`src/rtl/result_collector.sv`:
```
// rtl/result_collector.sv - reassembles 3-part memout beats into results and streams them from a FIFO
//
// Purpose: during a readout frame, collects part beats 0,1,2 of each result into one
//          3*PART_W word, pushes {data, idx, last} into a show-ahead FIFO, presents the
//          head on a valid/ready stream and pulses frame_done after the last result pops.
// Ports:
//   clk, rst                 clock, synchronous active-high reset
//   start                    begins a new frame (flushes FIFO, clears flags and counters)
//   part_valid/part_idx/part_addr/part_data   incoming part beat
//   res_valid/res_ready      result stream handshake
//   res_data/res_idx/res_last  head entry {part2,part1,part0}, result index, last-of-frame
//   frame_done               1-cycle pulse after the last result is consumed
//   seq_err, ovf             sticky error flags, cleared by start or rst

module result_collector #(
    parameter int PART_W = 8,
    parameter int N_RES  = 9,
    parameter int DEPTH  = 9
) (
    input  logic                clk,
    input  logic                rst,
    input  logic                start,
    input  logic                part_valid,
    input  logic [1:0]          part_idx,
    input  logic [4:0]          part_addr,
    input  logic [PART_W-1:0]   part_data,
    output logic                res_valid,
    input  logic                res_ready,
    output logic [3*PART_W-1:0] res_data,
    output logic [3:0]          res_idx,
    output logic                res_last,
    output logic                frame_done,
    output logic                seq_err,
    output logic                ovf
);

    localparam int RES_W = 3 * PART_W;
    localparam int AW    = (DEPTH > 1) ? $clog2(DEPTH) : 1;
    localparam int CW    = $clog2(DEPTH + 1);
    localparam int PCW   = $clog2(N_RES + 1);

    typedef enum logic [1:0] {
        S_IDLE    = 2'd0,
        S_COLLECT = 2'd1,
        S_FLUSH   = 2'd2
    } state_t;

    state_t state, state_nxt;

    logic [RES_W-1:0] mem_data [DEPTH];
    logic [3:0]       mem_idx  [DEPTH];
    logic             mem_last [DEPTH];

    logic [AW-1:0]    rd_ptr, wr_ptr;
    logic [CW-1:0]    count;
    logic [PCW-1:0]   push_cnt;
    logic [1:0]       exp_part;
    logic [RES_W-1:0] asm_data;
    logic [3:0]       asm_idx;

    logic collecting, in_seq, good_beat, bad_beat;
    logic push, push_last, full, pop, wr_en, head_last, frame_done_nxt;

    function automatic logic [AW-1:0] ptr_inc(input logic [AW-1:0] p);
        return (p == AW'(DEPTH - 1)) ? '0 : p + 1'b1;
    endfunction

    // start wins over a same-cycle beat, so the beat is not even considered.
    assign collecting = (state == S_COLLECT) && part_valid && !start;
    // exp_part never holds 3, so part_idx==3 always lands in bad_beat.
    assign in_seq     = (part_idx == exp_part);
    assign good_beat  = collecting && in_seq;
    assign bad_beat   = collecting && !in_seq;
    assign push       = good_beat && (part_idx == 2'd2);
    assign push_last  = (push_cnt == PCW'(N_RES - 1));
    assign full       = (count == CW'(DEPTH));
    assign res_valid  = (count != '0);
    assign pop        = res_valid && res_ready && !start;
    // When full, a write is only safe if the head slot is leaving this same cycle.
    assign wr_en      = push && (!full || pop);
    assign head_last  = mem_last[rd_ptr];

    assign res_data   = res_valid ? mem_data[rd_ptr] : '0;
    assign res_idx    = res_valid ? mem_idx[rd_ptr]  : '0;
    assign res_last   = res_valid && head_last;

    always_comb begin
        state_nxt      = state;
        frame_done_nxt = 1'b0;
        if (start) begin
            state_nxt = S_COLLECT;
        end else begin
            case (state)
                S_IDLE:    state_nxt = S_IDLE;
                S_COLLECT: if (push && push_last) state_nxt = S_FLUSH;
                S_FLUSH: begin
                    if (pop && head_last) begin
                        state_nxt      = S_IDLE;
                        frame_done_nxt = 1'b1;
                    end
                end
                default:   state_nxt = S_IDLE;
            endcase
        end
    end

    always_ff @(posedge clk) begin
        if (rst) begin
            state      <= S_IDLE;
            frame_done <= 1'b0;
        end else begin
            state      <= state_nxt;
            frame_done <= frame_done_nxt;
        end
    end

    always_ff @(posedge clk) begin
        if (wr_en) begin
            mem_data[wr_ptr] <= {part_data, asm_data[2*PART_W-1:0]};
            mem_idx[wr_ptr]  <= asm_idx;
            mem_last[wr_ptr] <= push_last;
        end
    end

    always_ff @(posedge clk) begin
        if (rst || start) begin
            rd_ptr   <= '0;
            wr_ptr   <= '0;
            count    <= '0;
            push_cnt <= '0;
            exp_part <= 2'd0;
            asm_data <= '0;
            asm_idx  <= '0;
            seq_err  <= 1'b0;
            ovf      <= 1'b0;
        end else begin
            if (wr_en) wr_ptr <= ptr_inc(wr_ptr);
            if (pop)   rd_ptr <= ptr_inc(rd_ptr);
            case ({wr_en, pop})
                2'b10:   count <= count + 1'b1;
                2'b01:   count <= count - 1'b1;
                default: count <= count;
            endcase

            if (good_beat) begin
                case (part_idx)
                    2'd0: begin
                        asm_data[0 +: PART_W] <= part_data;
                        asm_idx               <= part_addr[3:0];
                    end
                    2'd1:    asm_data[PART_W +: PART_W] <= part_data;
                    default: asm_data[2*PART_W +: PART_W] <= part_data;
                endcase
                exp_part <= (part_idx == 2'd2) ? 2'd0 : exp_part + 2'd1;
            end else if (bad_beat) begin
                seq_err <= 1'b1;
                if (part_idx == 2'd0) begin
                    asm_data <= {{(2*PART_W){1'b0}}, part_data};
                    asm_idx  <= part_addr[3:0];
                    exp_part <= 2'd1;
                end else begin
                    asm_data <= '0;
                    exp_part <= 2'd0;
                end
            end

            // A dropped push still counts toward the frame so the FSM reaches FLUSH.
            if (push) begin
                push_cnt <= push_cnt + 1'b1;
                if (full && !pop) ovf <= 1'b1;
            end
        end
    end

endmodule

```
`config.mk`:
```
export PLATFORM = ihp-sg13g2
export DESIGN_NAME = result_collector
export DESIGN_NICKNAME = d
export VERILOG_FILES = /design/src/rtl/result_collector.sv
export SDC_FILE = /design/constraint.sdc
export NUM_CORES = 1
export LEC_CHECK = 0
export BUFFER_PORTS_ARGS = -buffer_cell sg13g2_buf_2
export CELL_PAD_IN_SITES_DETAIL_PLACEMENT = 0
export CELL_PAD_IN_SITES_GLOBAL_PLACEMENT = 1
export CORE_ASPECT_RATIO = 0.6
export CORE_MARGIN = 20
export CORE_UTILIZATION = 45
export DETAILED_ROUTE_END_ITERATION = 8
export PLACE_DENSITY = 0.79
export SYNTH_ARGS = -nofsm -noshare
export SYNTH_HDL_FRONTEND = slang
export SYNTH_SLANG_ARGS = --single-unit
```
`constraint.sdc`:
```
create_clock -name clk -period 1.4 [get_ports clk]
set_input_delay 0.14 -clock clk [delete_from_list [all_inputs] [get_ports clk]]
set_output_delay 0.14 -clock clk [all_outputs]
set_load 0.01 [all_outputs]
```
# --- Word level (Yosys, flattened, before mapping) ---
# Memories as Yosys holds them, arrays and structs flattened. A register that Yosys moved wholly into a read port is not among the register bits.
# Index checks and enable logic that the tools add are counted.
op_classes:
  eq_ne: 17
  bitwise_logic: 2
  n_reduce_logical: 30
  shifts: 0
  n_mux: 30
  addsub: 6
  div: 0
  magnitude_cmp: 0
  mul: 0
ops:
  columns: ["op", "count"]
  rows:
  - ["4-bit two-way mux", 12]
  - ["16-bit two-way mux", 2]
  - ["24-bit two-way mux", 1]
  - ["8-bit two-way mux", 3]
  - ["4-bit by 1-bit adder with 4-bit output (second input constant)", 4]
  - ["4-bit == test (second input constant)", 4]
  - ["1-bit logical AND", 12]
  - ["2-bit AND reduction", 6]
  - ["2-bit two-way mux", 5]
  - ["4-bit one-hot mux with 2 select lines", 1]
  - ["2-bit by 1-bit == test with 1-bit output (second input constant)", 3]
  - ["2-bit == test (second input constant)", 3]
  - ["2-bit by 1-bit inequality test with 1-bit output (second input constant)", 3]
  - ["1-bit two-way mux", 5]
  - ["1-bit zero test", 4]
  - ["2-bit one-hot mux with 2 select lines", 1]
  - ["2-bit nonzero test", 2]
  - ["4-bit nonzero test", 1]
  - ["4-bit by 1-bit subtractor with 4-bit output (second input constant)", 1]
  - ["3-bit by 2-bit inequality test with 1-bit output (second input constant)", 1]
  - ["3-bit inequality test (second input constant)", 1]
  - ["3-bit OR reduction", 1]
  - ["2-bit by 1-bit adder with 2-bit output (second input constant)", 1]
  - ["2-bit == test", 1]
  - ["other kinds (5)", 7]
word_totals:
  mem_bits_rw: 261
  mem_count: 3
  mem_bits_ro: 0
  out_inout_bits: 33
  register_bits: 43
  wordCells: 101
  input_bits: 20
  latchBits: 0
mem_list:
  columns: ["name", "words", "word_bits", "rd", "rd_ports_with_merged_regs", "wr", "line_no", "rtl"]
  rows:
  - ["mem_data", 9, 24, 1, 1, 1, "50", "logic [RES_W-1:0] mem_data [DEPTH];"]
  - ["mem_idx", 9, 4, 1, 1, 1, "51", "logic [3:0] mem_idx [DEPTH];"]
  - ["mem_last", 9, 1, 1, 1, 1, "52", "logic mem_last [DEPTH];"]

# --- Depth between registers and ports, before layout ---
logic_depth:
  word_depth: 9
  depth_mapped: 11
  depth_no_buf: 5

# --- Least setup slack after synthesis ---
# Ideal clock, no wire load.
synth_timing:
  path_kind: "register to register"
  startpoint: "reg state[1]"
  endpoint: "mem mem_data[7][13] in the netlist's numbering"
  setup_time_ps: 118
  period_less_slack_ps: 1360
  t_arrival_ps: 1242
  path_slack_ps: 40
  n_path_buf: 4
  t_required_ps: 1282
  path_stages_with_launch: 10
  path_cell_list: "dfrbpq_1 -> nand2b_2 -> nor4_2 -> and2_1 -> buf_8 -> nand4_1 -> buf_2 -> buf_8 -> buf_8 -> mux2_1"
synth_via:
  elab_chain_len: 8
synth_lines:
  columns: ["element", "line_no", "rtl"]
  rows:
  - ["start, declared", "48", "state_t state, state_nxt;"]
  - ["start signal, assigned", "112", "state <= state_nxt;"]
  - ["2-bit by 1-bit == test with 1-bit output", "69", "assign collecting = (state == S_COLLECT) && part_valid && !start;"]
  - ["1-bit logical AND (2 in a row)", "69", null]
  - ["1-bit logical AND", "72", "assign good_beat = collecting && in_seq;"]
  - ["1-bit logical AND", "74", "assign push = good_beat && (part_idx == 2'd2);"]
  - ["1-bit logical AND", "80", "assign wr_en = push && (!full || pop);"]
  - ["1-bit two-way mux", "118", "if (wr_en) begin"]
  - ["1-bit two-way mux (implied by the code)", "119", "mem_data[wr_ptr] <= {part_data, asm_data[2*PART_W-1:0]};"]
  - ["end, declared", "50", null]
# No other way between the ends.

==> impl_metrics.toml <==
[global_route]
first_pass_grt_wire_length_um = 71700
grt_pass1_vias = 9803
global_route.usage.total = 0.0786
pin_count_of_the_biggest_net_entering_global_routing = 9
antenna_found_initial = 0
grt_overflow_total = 0

[route]
drt-metal2-wl_um = 23600
detail_route.vias_per_cell = 5.75
initialDrtViolationCount = 355
metal4_wirelength_um = 570
metal3_wirelength_from_detailed_routing_um = 23600
drcViolationCount = 0
wl_per_cell_um = 31.3
drt-total-wl_um = 47800
ant_nets = 0
detail_route.first_pass.iterations = 4
via_count = 8763

[sta]
clock.fmax_ghz = 0.673
maxSlewHeadroom = 0.834
grt_setup_unrepaired = "true"
final.setup.worst_slack_ns = -0.0848
slew_viol_final = 0
timing_hold_violations_final = 0
finClkSkew_ns = 0.00500
fanout_violations = 0
share_of_the_clock_period_used_by_the_worst_path_after_layout = 1.06
number_of_endpoints_failing_setup_at_the_final_stage = 26
post-route-min-period_ns = 1.48
worst_slew_pin_slew_ns = 0.416

[floorplan]
io-pin-count = 53
rows = 48
die_w_um = 351
tapcell.inserted = 0
die-height_um = 227
start_util = 0.464
core_um2 = 56300
die_area_um2 = 79600

[yosys]
synth-main-ff-cell = "sg13g2_dfrbpq_1"
synth-seq-cells = 308
synth.distinct_cells = 33
synthesized_area_per_cell_um2 = 25.2
synth_warnings = 1
synthesis.instances = 1039
netlist_area_pre_place_um2 = 26100
synth.yosys.seq_area_share = 0.577

[clocking]
path_clk_slew_ns = 0.02
numCtsBuffers = 48
clock_tree.htree_level_count = 3
cts.path.max_buffers = 3
clock_latency_ns = 0.27
cts_tree = "built"
cts.root.buffer_cell = "sg13g2_buf_16"
cts_num_sinks = 308

[worst_setup_path]
worst-setup-path-type = "reg2out"
worstPathArrival_ns = 1.34
setup.worst_path.end_class = "output pin"
critical_path_required_time_ns = 1.26
rrSetupSlack_ns = -0.02
critPathMaxFanout = 8
sort_of_element_at_the_start_of_the_critical_path = "flop"

[placement]
dp_cell_count = 1440
postPlaceCellArea_um2 = 29400
place.port_buffers = 51
dp_hpwl_um = 34700
gp_congestion = 0.470

[layout]
flow.area_growth_from_synthesis_pct = 26.6
seqCellArea_um2 = 15100
finish.cell_count_without_fillers = 1525
multi_input_area_um2 = 10100
fin_area_um2 = 33100
diodes = 0
final_layout_size_suffix_gt1_frac = 0.169
finish.net_count = 1545
n_fill_cell = 2709

[run_status]
failed_checks = "negative setup slack"
status = "finished, violations left"

[power_and_ir_drop]
vdd.ir_drop.worst_v = 0.0185
power_density_nw_per_um2 = 601
p_leak_nw = 1710

[worst_hold_path]
worst_hold_path_type = "in2reg"

[run]
timing.max_cap.violations = 0
## per-stage QoR
stage          worst slack, ns  total power [mW]  utilization  setup TNS, ns  hold WS (ns)
5_1_grt                 -0.204              20.3        0.587          -6.62       0.00488
4_1_cts                 -0.135              19.9        0.571          -2.99       0.00151
2_1_floorplan           0.0397              12.2            -              0         0.196
6_report               -0.0848              19.9        0.587          -1.16        0.0394
3_3_place_gp           -0.0637              12.2        0.522          -2.14         0.281
3_5_place_dp           -0.0896              12.2        0.522          -3.39         0.282
## cells in the mapped netlist, drive strengths merged, types with 5 or more instances
master | number | area, um^2
a21oi | 49 | 445
a22oi | 16 | 174
and2 | 6 | 54.4
buf | 109 | 1140
dfrbpq | 308 | 15100
inv | 8 | 43.5
mux2 | 294 | 5330
mux4 | 56 | 2130
nand2 | 73 | 530
nand2b | 15 | 147
nand3 | 14 | 127
nand4 | 7 | 76.2
nor2 | 41 | 298
nor4 | 11 | 142
xnor2 | 6 | 87.1
xor2 | 5 | 72.6
## cell usage in the layout (no fill, tap or decap), drive strengths merged
cell / n
nand3b: 1
xnor2: 6
and4: 4
xor2: 5
or2: 3
buf: 285
nor2b: 3
tiehi: 308
a21o: 2
mux4: 56
nand2: 73
or4: 1
nor2: 41
nand3: 14
nor3: 3
a21oi: 49
and3: 2
nor4: 11
nand4: 7
o21ai: 1
inv: 9
and2: 6
dlygate4sd3: 2
a22oi: 16
nand2b: 15
dfrbpq: 308
mux2: 294
## cell type report
type | instances | area share
clock buffer | 49 | 0.0672
tie | 308 | 0.0675
inverter | 8 | 0.00143
clock inverter | 1 | 0.000329
multi-input combinational | 613 | 0.305
timing repair buffer | 238 | 0.103
sequential | 308 | 0.456
## worst max-delay path, stage by stage (launching register included)
cell and delay (ns):
sg13g2_dfrbpq_2 0.24, sg13g2_buf_8 0.13, sg13g2_buf_8 0.11, sg13g2_mux4_1 0.24, sg13g2_mux2_1 0.12, sg13g2_nand2_1 0.05
sg13g2_a21oi_1 0.07, sg13g2_buf_2 0.10
## routing by layer
layer	share of wire	GRT usage
Metal2	0.49	0.172
Metal3	0.49	0.144
Metal5	0	0
Metal4	0.012	0.000481
## where the power goes
group	switching (mW)	internal (mW)	total (mW)
Sequential	0.00197	11.9	11.9
Clock	2.64	5.10	7.74
Combinational	0.167	0.0359	0.203
Total	2.81	17.1	19.9
## path summary, 6_finish.rpt
kind                    start                       to  cells past startpoint
min reg2reg  ovf$_SDFFE_PP0P_         ovf$_SDFFE_PP0P_                      2
max                      flop             res_data[11]                      7
max reg2reg              flop    frame_done$_SDFF_PP0_                     10
min              part_addr[1]  asm_idx[1]$_SDFFE_PP0P_                      3
## cells by family after synthesis
family | after synthesis | share of synthesized area
xor gates and xnor gates | 11 | 0.00611
AOI/OAI and AO/OA | 68 | 0.0250
DFF | 308 | 0.577
muxes | 350 | 0.286
buffers and inverters | 117 | 0.0453
and+or+nand+nor | 184 | 0.0602
other | 1 | 0.000278
## flip-flops by register name (all words and copies together) (netlist names), 4 cells and up, named ones only
name      cells
count         4
rd_ptr        4
wr_ptr        4
push_cnt      4
mem_data    216
asm_idx       4
asm_data     16
mem_last      9
mem_idx      36
## repair_timing
action / in CTS / in global routing
hold buffers: 2 / 0
resized for setup: 51 / 96
pin swaps: 15 / 29
hold endpoints to repair: 3 / 0
endpoints found under the setup margin: 132 / 260
setup buffers: 16 / 23
(Power assumes the default switching activity.)
